**src/rtl/mips32_seq_shifter.sv**
```systemverilog
// Multi-cycle shifter (SLL/SRL/SRA/ROTR), up to STEP positions per clock, one-cycle done pulse.
// Define SEQ_SHIFTER_ROTATE_EN to build the rotate path; otherwise op=11 behaves as SRL.
module mips32_seq_shifter #(
  parameter int WIDTH   = 32,
  parameter int SHAMT_W = $clog2(WIDTH),
  parameter int STEP    = 1
) (
  input  logic               clk1,
  input  logic               rst,
  input  logic               start,
  input  logic [1:0]         op,
  input  logic [WIDTH-1:0]   operand,
  input  logic [SHAMT_W-1:0] shamt,
  output logic               busy,
  output logic               done,
  output logic [WIDTH-1:0]   result
);

  typedef enum logic [1:0] {S_IDLE, S_SHIFT, S_DONE} state_t;

  localparam logic [1:0] OP_SLL  = 2'b00;
  localparam logic [1:0] OP_SRL  = 2'b01;
  localparam logic [1:0] OP_SRA  = 2'b10;
  localparam logic [1:0] OP_ROTR = 2'b11;
  localparam int         KW      = SHAMT_W + 1;
  localparam logic [KW-1:0] STEP_K = KW'(STEP);

  state_t               state_q, state_d;
  logic [WIDTH-1:0]     work_q, work_d;
  logic [SHAMT_W-1:0]   rem_q, rem_d;
  logic [1:0]           op_q, op_d;
  logic                 fill_q, fill_d;
  logic [WIDTH-1:0]     result_q, result_d;
  logic                 busy_q, busy_d;
  logic                 done_q, done_d;

  logic [KW-1:0]        k;
  logic [WIDTH-1:0]     shifted;
  logic                 accept;

  // Per-cycle datapath: shift the working register by k = min(STEP, rem).
  always_comb begin
    k = ({1'b0, rem_q} < STEP_K) ? {1'b0, rem_q} : STEP_K;
    shifted = work_q;
    case (op_q)
      OP_SLL:  shifted = work_q << k;
      OP_SRA:  shifted = WIDTH'({{WIDTH{fill_q}}, work_q} >> k);
`ifdef SEQ_SHIFTER_ROTATE_EN
      OP_ROTR: shifted = WIDTH'({work_q, work_q} >> k);
`endif
      default: shifted = work_q >> k;
    endcase
  end

  always_comb begin
    accept   = start && (state_q != S_SHIFT);
    state_d  = state_q;
    work_d   = work_q;
    rem_d    = rem_q;
    op_d     = op_q;
    fill_d   = fill_q;
    result_d = result_q;
    case (state_q)
      S_SHIFT: begin
        work_d = shifted;
        rem_d  = rem_q - SHAMT_W'(k);
        if ({1'b0, rem_q} == k) begin
          state_d  = S_DONE;
          result_d = shifted;
        end
      end
      default: begin
        if (accept) begin
          work_d = operand;
          rem_d  = shamt;
          fill_d = operand[WIDTH-1];
`ifdef SEQ_SHIFTER_ROTATE_EN
          op_d   = op;
`else
          op_d   = (op == OP_ROTR) ? OP_SRL : op;
`endif
          if (shamt == '0) begin
            state_d  = S_DONE;
            result_d = operand;
          end else begin
            state_d  = S_SHIFT;
          end
        end else begin
          state_d = S_IDLE;
        end
      end
    endcase
    busy_d = (state_d == S_SHIFT);
    done_d = (state_d == S_DONE);
  end

  always_ff @(posedge clk1 or posedge rst) begin
    if (rst) begin
      state_q  <= S_IDLE;
      work_q   <= '0;
      rem_q    <= '0;
      op_q     <= OP_SLL;
      fill_q   <= 1'b0;
      result_q <= '0;
      busy_q   <= 1'b0;
      done_q   <= 1'b0;
    end else begin
      state_q  <= state_d;
      work_q   <= work_d;
      rem_q    <= rem_d;
      op_q     <= op_d;
      fill_q   <= fill_d;
      result_q <= result_d;
      busy_q   <= busy_d;
      done_q   <= done_d;
    end
  end

  assign busy   = busy_q;
  assign done   = done_q;
  assign result = result_q;

endmodule

```
**config.mk**
```make
export PLATFORM = ihp-sg13g2
export DESIGN_NAME = mips32_seq_shifter
export DESIGN_NICKNAME = d
export VERILOG_FILES = /design/src/rtl/mips32_seq_shifter.sv
export SDC_FILE = /design/constraint.sdc
export NUM_CORES = 1
export LEC_CHECK = 0
export BUFFER_PORTS_ARGS = -buffer_cell sg13g2_buf_2
export CORE_ASPECT_RATIO = 1.4
export CORE_MARGIN = 25
export CORE_UTILIZATION = 50
export CTS_CLUSTER_DIAMETER = 40
export CTS_CLUSTER_SIZE = 4
export DETAILED_ROUTE_END_ITERATION = 16
export PLACE_DENSITY = 0.77
export REMOVE_ABC_BUFFERS = 1
export SYNTH_ARGS = -nofsm -noshare
export SYNTH_HDL_FRONTEND = slang
export SYNTH_SLANG_ARGS = --single-unit
```
**constraint.sdc**
```tcl
create_clock -name clk1 -period 2.2 [get_ports clk1]
set_input_delay 0.33 -clock clk1 [delete_from_list [all_inputs] [get_ports clk1]]
set_output_delay 0.33 -clock clk1 [all_outputs]
set_load 0.01 [all_outputs]
```
* Word level (Yosys, flattened, before mapping)
Cells that the tools add are included.
W data, S select, Z words.
** Word-level totals
- Output and inout port bits :: 34
- Word-level logic and storage cells :: 44
- Register bits after elaboration :: 76
- Input bits :: 42
** Operators by class
- $lt $le $gt $ge :: 1
- Bitwise gates (word level) :: 1
- Reduce and logical (&&, ||, !) cells :: 7
- Shifts and indexed selects :: 3
- Equality and inequality tests :: 8
- Muxes and demuxes :: 15
- Add/sub/neg operators :: 1
** Operators by type and width (number)
- $mux W32 :: 6
- $pmux W32 S2 :: 1
- $shr A64 B5 Y32 :: 1
- $shl A32 B5 Y32 :: 1
- $shr A32 B5 Y32 :: 1
- $mux W5 :: 3
- $mux W2 :: 5
- $eq A2 B2 Y1 const B :: 3
- $eq A5 B5 Y1 :: 1
- $logic_not A5 Y1 :: 1
- $lt A5 B1 Y1 const B :: 1
- $sub A5 B5 Y5 :: 1
- $eq A2 B1 Y1 const B :: 2
- $reduce_bool A2 Y1 :: 2
- $reduce_and A3 Y1 :: 1
- $logic_not A2 Y1 :: 1
- $ne A2 B1 Y1 const B :: 1
- $ne A2 B2 Y1 const B :: 1
- $reduce_and A2 Y1 :: 1
- $logic_and A1 B1 Y1 :: 1
- $not A1 Y1 :: 1

* Depth between registers and ports, before layout
Gate-level depths: netlist (run 1).
- Depth in word-level cells :: 6
- Gate-level depth with buffers :: 7
- Depth with buffers taken out :: 4

* Worst setup path after synthesis (run 1)
OpenSTA, ideal clock, no wires.
- Path kind :: input to register
- Start :: input shamt[2]
- End :: register result_q[10] (netlist: result[10])
- Slack :: 1.116 ns
- Setup time :: 0.128 ns
- Buffers on the path :: 1
- Data required time :: 2.072 ns
- Stages on the path :: 5
- Arrival :: 0.956 ns
- Cell sequence :: nor4_2 > and4_2 > nor2_2 > buf_8 > a22oi_1
** On the way
- Cells in the longest elaborated chain, start to end :: 3
** Ends and longest elaborated chain
- from (decl) :: line 13 : input logic [SHAMT_W-1:0] shamt,
- $logic_not A5 Y1 :: line 82 : if (shamt == '0) begin
- $reduce_bool A2 Y1 (no source line)
- $reduce_and A3 Y1 (no source line)
- to (signal assigned) :: line 113 : result_q <= result_d;
- to (decl) :: line 33 : logic [WIDTH-1:0] result_q, result_d;
Every way passes these cells.
A chain may end at the register's enable or synchronous reset.

==> results of run 1 <==
## cells in the mapped netlist (all sizes together)
library cell | instances | area (um2)
nand2b | 5 | 50.80
dfrbpq | 74 | 3625
nand3 | 4 | 36.29
a22oi | 91 | 987.2
or3 | 1 | 12.70
nand4 | 1 | 10.89
and4 | 1 | 16.33
nor2b | 1 | 9.072
o21ai | 73 | 662.3
nor3 | 33 | 313.9
nor4 | 2 | 43.55
nor2 | 7 | 61.69
a21oi | 33 | 299.4
mux2 | 33 | 626.0
a221oi | 4 | 58.06
and2 | 5 | 45.36
buf | 50 | 645.9
nand2 | 12 | 87.09
nand3b | 1 | 12.70
inv | 64 | 348.4
## metrics by stage
stage,cells,TNS (ns),hold WS [ns],cell area (um2),utilization
3_3_place_gp,592,0,0.2867,8515,0.5445
6_report,615,0,0.2100,9297,0.5945
5_1_grt,615,0,0.2014,9297,0.5945
4_1_cts,615,0,0.1985,9297,0.5945
2_1_floorplan,445,-0.6605,0.2711,7310,-
3_5_place_dp,592,0,0.2899,8515,0.5445
## worst min-delay path, cell delays in order
cell      delay [ns]
buf_2           0.06
nand2b_1        0.04
o21ai_1         0.05
## final timing paths
kind | end | slack (ns) | cells past startpoint
max | result[11] | 0.59 | 6
min | op_q[1] | 0.21 | 3
max reg2reg | result[11] | 0.59 | 6
min reg2reg | result[18] | 0.30 | 2
max in group asynchronous | rem_q[3] | 1.30 | 4
min in group asynchronous | result[24] | 0.34 | 2
## routing by layer
layer | up-vias | wire length [um] | GRT usage
Metal3 | 137 | 6890 | 0.1069
Metal2 | 1872 | 9713 | 0.2159
Metal4 | 0 | 900 | 0.001905
Metal1 | 2085 | - | -
Metal5 | - | 0 | 0
## report_power, final
part | switching (uW) | internal [uW] | total (uW)
clock | 455 | 1090 | 1550
sequential | 341 | 2750 | 3090
combinational | 1550 | 1170 | 2730
total | 2350 | 5020 | 7360
## flip-flops by register name, indices dropped and copies added, names as in the netlist
name	count
work_q	32
state_q	1
rem_q	5
op_q	2
done	1
fill_q	1
result	32
## cell type report
cell class	count	area [um2]
clock buffers	17	749.3
clock inverters	6	32.66
fillers	840	6341
inverters	64	348.4
multi-input cells	307	3337
flip-flops and latches	74	3625
repair buffers	147	1205
## cell families (layout without fill, tap and decap cells)
kind of cell           Yosys count  in the layout  synth area share
buffers and inverters          114            234            0.1250
muxes                           33             33           0.07871
AOI/OAI and AO/OA              201            201            0.2524
and+or+nand+nor                 73             73           0.08807
DFF                             74             74            0.4558
==> metrics.yaml, run 1 <==
outcome: "finished, violations left"
violations: "max-fanout violations"
grt_first_pass_wirelength_mm: 27.57
critPathBufInv: 2
drt-total-wl_mm: 17.50
antenna_found_initial: 0
avgSynthCellArea_um2: 16.07
drt_iter0_markers: 238
cp.arrival_ns: 1.77
portBuffers: 75
numCtsBuffers: 17
viasPerCell: 6.657
cp_slowest_stage_delay_ns: 0.55
drive_gt1_frac: 0.1902
slew_headroom: 0.7582
ir_drop_mv: 7.672
min_period_over_period: 0.7337
yosys_warnings: 1
drv_slew: 0
p_leak_uw: 0.4591
track_usage: 0.07804
drc: 0
cts_tree: "done"
taps: 0
worstPathMaxFanout: 8
clock_skew_ns: 0.01451
gp_congestion: 0.5147
criticalPathCategory: "reg -> reg"
worstMarginPinSlew_ns: 0.6063
finalPower_uw: 7363
powerDensity_mw_per_mm2: 792.0
end_kind: "register"
start_util: 0.5088
rows: 39
cpMaxStageDelayCell: "nand4_1"
maxCapViolCount: 0
ctsHtreeMaxLevel: 4
clk_pin_slew_ns: 0.03
die_y_um: 199.3
finalHoldViolCount: 0
setup_ws_ns: 0.5858
grt_max_degree: 17
clk_latency_ns: 0.30
critical_path.top_delay_family: "simple AND/OR/NAND/NOR gates"
cp-start-kind: "register"
fmax_mhz: 619.5
ios: 76
timing.rr.start: "done"
antenna_cells: 0
ys_types: 27
startpoint: "done"
clk_path_buf_depth: 2
core_region_area_mm2: 0.01564
vias: 4094
drv_fanout: 1
syn_area_mm2: 0.007956
dieWidth_um: 156.6
synthCells: 495
drt_pass1_iterations: 4
die_area_mm2: 0.03121
worstHoldPathType: "in -> reg"
critPathRequiredTime_ns: 2.36
rsz0062_at_grt: "false"
nNetsFinal: 653
dp.final_hpwl_mm: 13.67
grt_pass1_vias: 4109
post_cts_resized: 0
yosys_register_bits: 74
worstPathCellList: "nand2b_2 > buf_1 > nand4_1 > buf_1 > a22oi_1 > a22oi_1"
final_antenna_net_count: 0
post-cts-setup-buffer-count: 0
area_delta_synth_final_pct: 16.85
setup_viol: 0
cts_sinks: 74
layout_min_cycle_time_ns: 1.614
final_cell_mix: "a22oi_1 (91), buf_2 (76), dfrbpq_1 (74), o21ai_1 (73), buf_1 (71)"
pre_cts_ws_ns: 0.4540
grt.overflow.total: 0
routedWlPerCell_um: 28.46
root_buffer: "buf_8"
ys_seq_area_frac: 0.4558
hold_start: "op[1]"
cts-hold-fix-buffers: 0
final_common_cell: "a22oi_1"
(Power assumes the default switching activity.)
==> run 2: changes to the inputs <==
--- a/config.mk
+++ b/config.mk
@@ -12,7 +12,7 @@
 export CTS_CLUSTER_DIAMETER = 40
 export CTS_CLUSTER_SIZE = 4
 export DETAILED_ROUTE_END_ITERATION = 16
-export PLACE_DENSITY = 0.77
+export PLACE_DENSITY = 0.8
 export REMOVE_ABC_BUFFERS = 1
 export SYNTH_ARGS = -nofsm -noshare
 export SYNTH_HDL_FRONTEND = slang
==> constraint.sdc (replaced) <==
create_clock -name clk1 -period 1.3 [get_ports clk1]
set_input_delay 0.195 -clock clk1 [delete_from_list [all_inputs] [get_ports clk1]]
set_output_delay 0.195 -clock clk1 [all_outputs]
set_load 0.01 [all_outputs]
==> metrics.yaml, run 2 (synthesis results as in run 1) <==
outcome: "finished, violations left"
violations: "max-fanout violations"
cp_slowest_stage_delay_ns: 0.22
worst_path_most_repeated_cell: "buf_1"
grt_first_pass_wirelength_mm: 27.37
cts_sinks: 74
start_util: 0.5088
die_area_mm2: 0.03121
grt.overflow.total: 0
cp.arrival_ns: 1.39
p_int_uw: 8681
startpoint: "rem_q[3]"
drc: 0
worstPathMaxFanout: 8
critPathRequiredTime_ns: 1.46
hold_start: "shamt[4]"
timing.rr.start: "rem_q[3]"
p_sw_uw: 4058
clk_path_buf_depth: 2
viasPerCell: 6.852
antenna_found_initial: 0
worstPathCellList: "nor3_2 > buf_1 > buf_1 > a21oi_1 > o21ai_1 > a22oi_1"
criticalPathCategory: "reg -> reg"
vias: 4303
p_leak_uw: 0.4507
portBuffers: 75
rows: 39
ios: 76
clock_skew_ns: 0.006610
clk_latency_ns: 0.30
track_usage: 0.07820
drv_slew: 0
cts-hold-fix-buffers: 0
drive_gt1_frac: 0.2213
utilization: 0.6087
p_clk_frac: 0.206
hold_slack_ns: 0.08505
ctsHtreeMaxLevel: 4
taps: 0
fmax_mhz: 812.5
root_buffer: "buf_8"
worstHoldPathType: "in -> reg"
drt-total-wl_mm: 17.83
end_kind: "register"
cts_tree: "done"
drv_fanout: 1
routedWlPerCell_um: 28.39
finalHoldViolCount: 0
rsz0062_at_grt: "false"
antenna_cells: 0
cpMaxStageDelayCell: "dfrbpq_1"
gp_congestion: 0.5076
final_antenna_net_count: 0
core_region_area_mm2: 0.01564
power_frac_comb: 0.384
numCtsBuffers: 17
worstMarginPinSlew_ns: 0.3027
nNetsFinal: 666
min_period_over_period: 0.9468
critPathBufInv: 2
layout_min_cycle_time_ns: 1.231
drt_iter0_markers: 382
dieWidth_um: 156.6
final_cell_mix: "a22oi_1 (91), buf_2 (91), dfrbpq_1 (74), o21ai_1 (73), inv_1 (70)"
maxCapViolCount: 0
grt_pass1_vias: 4109
ir_drop_mv: 16.32
dp.final_hpwl_mm: 13.74
area_delta_synth_final_pct: 19.64
sw_frac_of_total: 0.3185
drt_pass1_iterations: 5
clk_pin_slew_ns: 0.03
powerDensity_mw_per_mm2: 1338
cp-start-kind: "register"
setup_viol: 0
die_y_um: 199.3
slew_headroom: 0.8793
seqPwrFrac: 0.410
grt_max_degree: 17
critical_path.top_delay_family: "buffers and inverters"
-- run 2: changes by cell type in the layout (fill, tap and decap cells not counted), sizes merged --
cell	before	now
buf	164	177
-- run 2: final cells by class --
cell class              count  area (um2)
clock buffers              17       749.3
clock inverters             6       32.66
flip-flops and latches     74        3625
fillers                   825        6120
repair buffers            160        1424
multi-input cells         307        3339
inverters                  64       348.4
-- run 2: worst paths after layout --
path / end / slack [ns] / cells after the start
worst max-delay path: work_q[19] / 0.07 / 6
worst min-delay path: rem_q[4] / 0.09 / 3
worst max register to register: work_q[19] / 0.07 / 6
worst min register to register: result[8] / 0.30 / 2
max in group asynchronous: op_q[0] / 0.67 / 4
min in group asynchronous: result[23] / 0.33 / 2
-- run 2: timing repair --
action | CTS | global route
setup buffers | 0 | 0
endpoints found under the setup margin | 0 | 2
resized for setup | 0 | 1
-- run 2: worst reg2reg max path: cells and delay by family, from the launching register on --
kind / cells / stage delay (ns)
DFF: 1 / 0.22
buffers and inverters: 2 / 0.41
AOI/OAI and AO/OA: 3 / 0.29
and+or+nand+nor: 1 / 0.17
-- run 2: stage by stage --
stage          cells  power, uW  setup TNS (ns)  setup WS [ns]  cell area (um2)
2_1_floorplan    445       8270          -69.51        -0.9258             7310
5_1_grt          628      13430               0       0.009371             9518
3_5_place_dp     605      10030               0        0.04006             8735
6_report         628      12740               0        0.06918             9518
3_3_place_gp     605       9850               0        0.08238             8735
4_1_cts          628      12730               0        0.07209             9517
-- run 2: power groups by stage --
stage                     registers [uW]  logic [uW]  clock network [uW]
after floorplan                     5260        3010                   0
after global placement              5200        4650                   0
after detailed placement            5250        4780                   0
after CTS                           5230        4850                2650
after global routing                5330        5360                2750
final                               5220        4890                2630
-- run 2: metal layers --
metal	track usage	vias to the layer above	wire, um
Metal1	-	2101	-
Metal4	0.001026	4	960
Metal2	0.2147	1994	9747
Metal3	0.1090	204	7096
Metal5	0	-	21
==> run 3: changes to the inputs <==
--- a/config.mk
+++ b/config.mk
@@ -12,6 +12,7 @@
 export CTS_CLUSTER_DIAMETER = 40
 export CTS_CLUSTER_SIZE = 4
 export DETAILED_ROUTE_END_ITERATION = 16
+export HOLD_SLACK_MARGIN = 0.12
 export PLACE_DENSITY = 0.8
 export REMOVE_ABC_BUFFERS = 1
 export SYNTH_ARGS = -nofsm -noshare
==> metrics.yaml, run 3 (synthesis results as in run 1) <==
outcome: "finished, violations left"
violations: "max-fanout violations"
clk_pin_slew_ns: 0.03
critPathRequiredTime_ns: 1.46
p_leak_uw: 0.4362
p_sw_uw: 4089
root_buffer: "buf_8"
endpoint: "work_q[20]"
cp_slowest_stage_delay_ns: 0.22
die_y_um: 199.3
cts_tree: "done"
drt_iter0_markers: 385
worst_path_most_repeated_cell: "buf_1"
final_cell_mix: "buf_2 (92), a22oi_1 (91), dfrbpq_1 (74), o21ai_1 (73), inv_1 (70)"
antenna_found_initial: 0
clock_skew_ns: 0.005505
track_usage: 0.07933
criticalPathCategory: "reg -> reg"
numCtsBuffers: 17
final_common_cell: "buf_2"
timing.rr.start: "rem_q[3]"
grt.overflow.total: 0
fmax_mhz: 819.2
rsz0062_at_grt: "false"
gp_congestion: 0.5076
routedWlPerCell_um: 27.72
drt-total-wl_mm: 18.27
power_frac_comb: 0.387
slew_headroom: 0.8809
worstHoldPathType: "in -> reg"
cp.arrival_ns: 1.38
rows: 39
grt_first_pass_wirelength_mm: 27.83
seqPwrFrac: 0.408
drc: 0
clk_path_buf_depth: 2
ir_drop_mv: 16.39
sw_frac_of_total: 0.3189
viasPerCell: 6.789
ctsHtreeMaxLevel: 4
dp.final_hpwl_mm: 13.74
utilization: 0.6373
finalHoldViolCount: 0
worst-path-stages: 6
rrSetupSlack_ns: 0.08
rr_endpoint: "work_q[20]"
layout_min_cycle_time_ns: 1.221
multi_input_area_mm2: 0.003339
maxCapViolCount: 0
dieWidth_um: 156.6
portBuffers: 75
final_antenna_net_count: 0
regArea_mm2: 0.003625
startpoint: "rem_q[3]"
cpMaxStageDelayCell: "dfrbpq_1"
nNetsFinal: 697
min_period_over_period: 0.9390
n_fill_cell: 777
reg2reg_depth: 6
grt_pass1_vias: 4186
end_kind: "register"
cp-start-kind: "register"
critical_path.top_delay_family: "buffers and inverters"
setup-tns-final_ns: 0
worstPathCellList: "nor3_2 > buf_1 > buf_1 > a21oi_1 > o21ai_1 > a22oi_1"
powerDensity_mw_per_mm2: 1287
p_int_uw: 8733
core_region_area_mm2: 0.01564
ios: 76
grt_max_degree: 17
drive_gt1_frac: 0.2170
vias: 4474
antenna_cells: 0
critPathBufInv: 2
drv_fanout: 1
drt_pass1_iterations: 5
die_area_mm2: 0.03121
area_delta_synth_final_pct: 25.27
drv_slew: 0
cts_sinks: 74
p_clk_frac: 0.205
start_util: 0.5088
clk_latency_ns: 0.30
setup_viol: 0
worstMarginPinSlew_ns: 0.2987
taps: 0
worstPathMaxFanout: 8
run 3: cell count changes in the layout (fill, tap and decap cells not counted):
cell	delta
buf_1	+6
buf_2	+1
buf_4	+2
buf_8	+1
dlygate4sd3_1	+21
run 3: final cells by class:
class                           instances  area share
Clock buffer                           17     0.07519
Clock inverter                          6    0.003277
Inverter                               64     0.03495
Multi-Input combinational cell        307      0.3350
Sequential cell                        74      0.3637
Timing Repair Buffer                  191      0.1879
run 3: per-layer routing:
metal	part of all wire	vias to the layer above	track usage	wire [um]
Metal3	0.40	236	0.1106	7343
Metal2	0.53	2070	0.2167	9718
Metal5	0	-	0	0
Metal1	-	2168	-	-
Metal4	0.066	0	0.002052	1205
run 3: timing repair:
item                                   4_1_cts  5_1_grt
setup buffers                                0       11
hold buffers                                17        4
setup endpoints to repair                    0       24
endpoints found under the hold margin       19        4
gates resized for setup                      0       10
run 3: power by group through the flow:
stage,combinational (uW),clock [uW],sequential [uW]
2_1_floorplan,3010,0,5260
3_3_place_gp,4650,0,5200
3_5_place_dp,4780,0,5250
4_1_cts,4880,2650,5230
5_1_grt,5440,2740,5330
6_report,4970,2630,5230
run 3: worst min path at each step:
stage	cells past startpoint	startpoint	to
finish	3	shamt[2]	rem_q[2]
CTS	3	operand[14]	work_q[14]
global placement	2	result[14]	result[14]
detailed placement	2	result[14]	result[14]
floorplan	2	work_q[31]	work_q[31]
global route	3	operand[21]	work_q[21]
run 3: through the flow:
stage	std cells	hold WS (ns)	cell area, um2	worst slack (ns)	total power, uW
5_1_grt	659	0.1201	9967	0.008855	13510
3_3_place_gp	605	0.2866	8735	0.08238	9850
2_1_floorplan	445	0.2711	7310	-0.9258	8270
4_1_cts	645	0.1204	9794	0.02974	12760
3_5_place_dp	605	0.2881	8735	0.04006	10030
6_report	659	0.1338	9967	0.07936	12820
run 3: worst reg2reg max path: cells and delay by family, from the launching register on:
family                 cells  stage delay, ns
AND/OR/NAND/NOR            1            0.18
AO/OA/AOI/OAI              3            0.28
flip-flops                 1            0.22
buffers and inverters      2            0.41
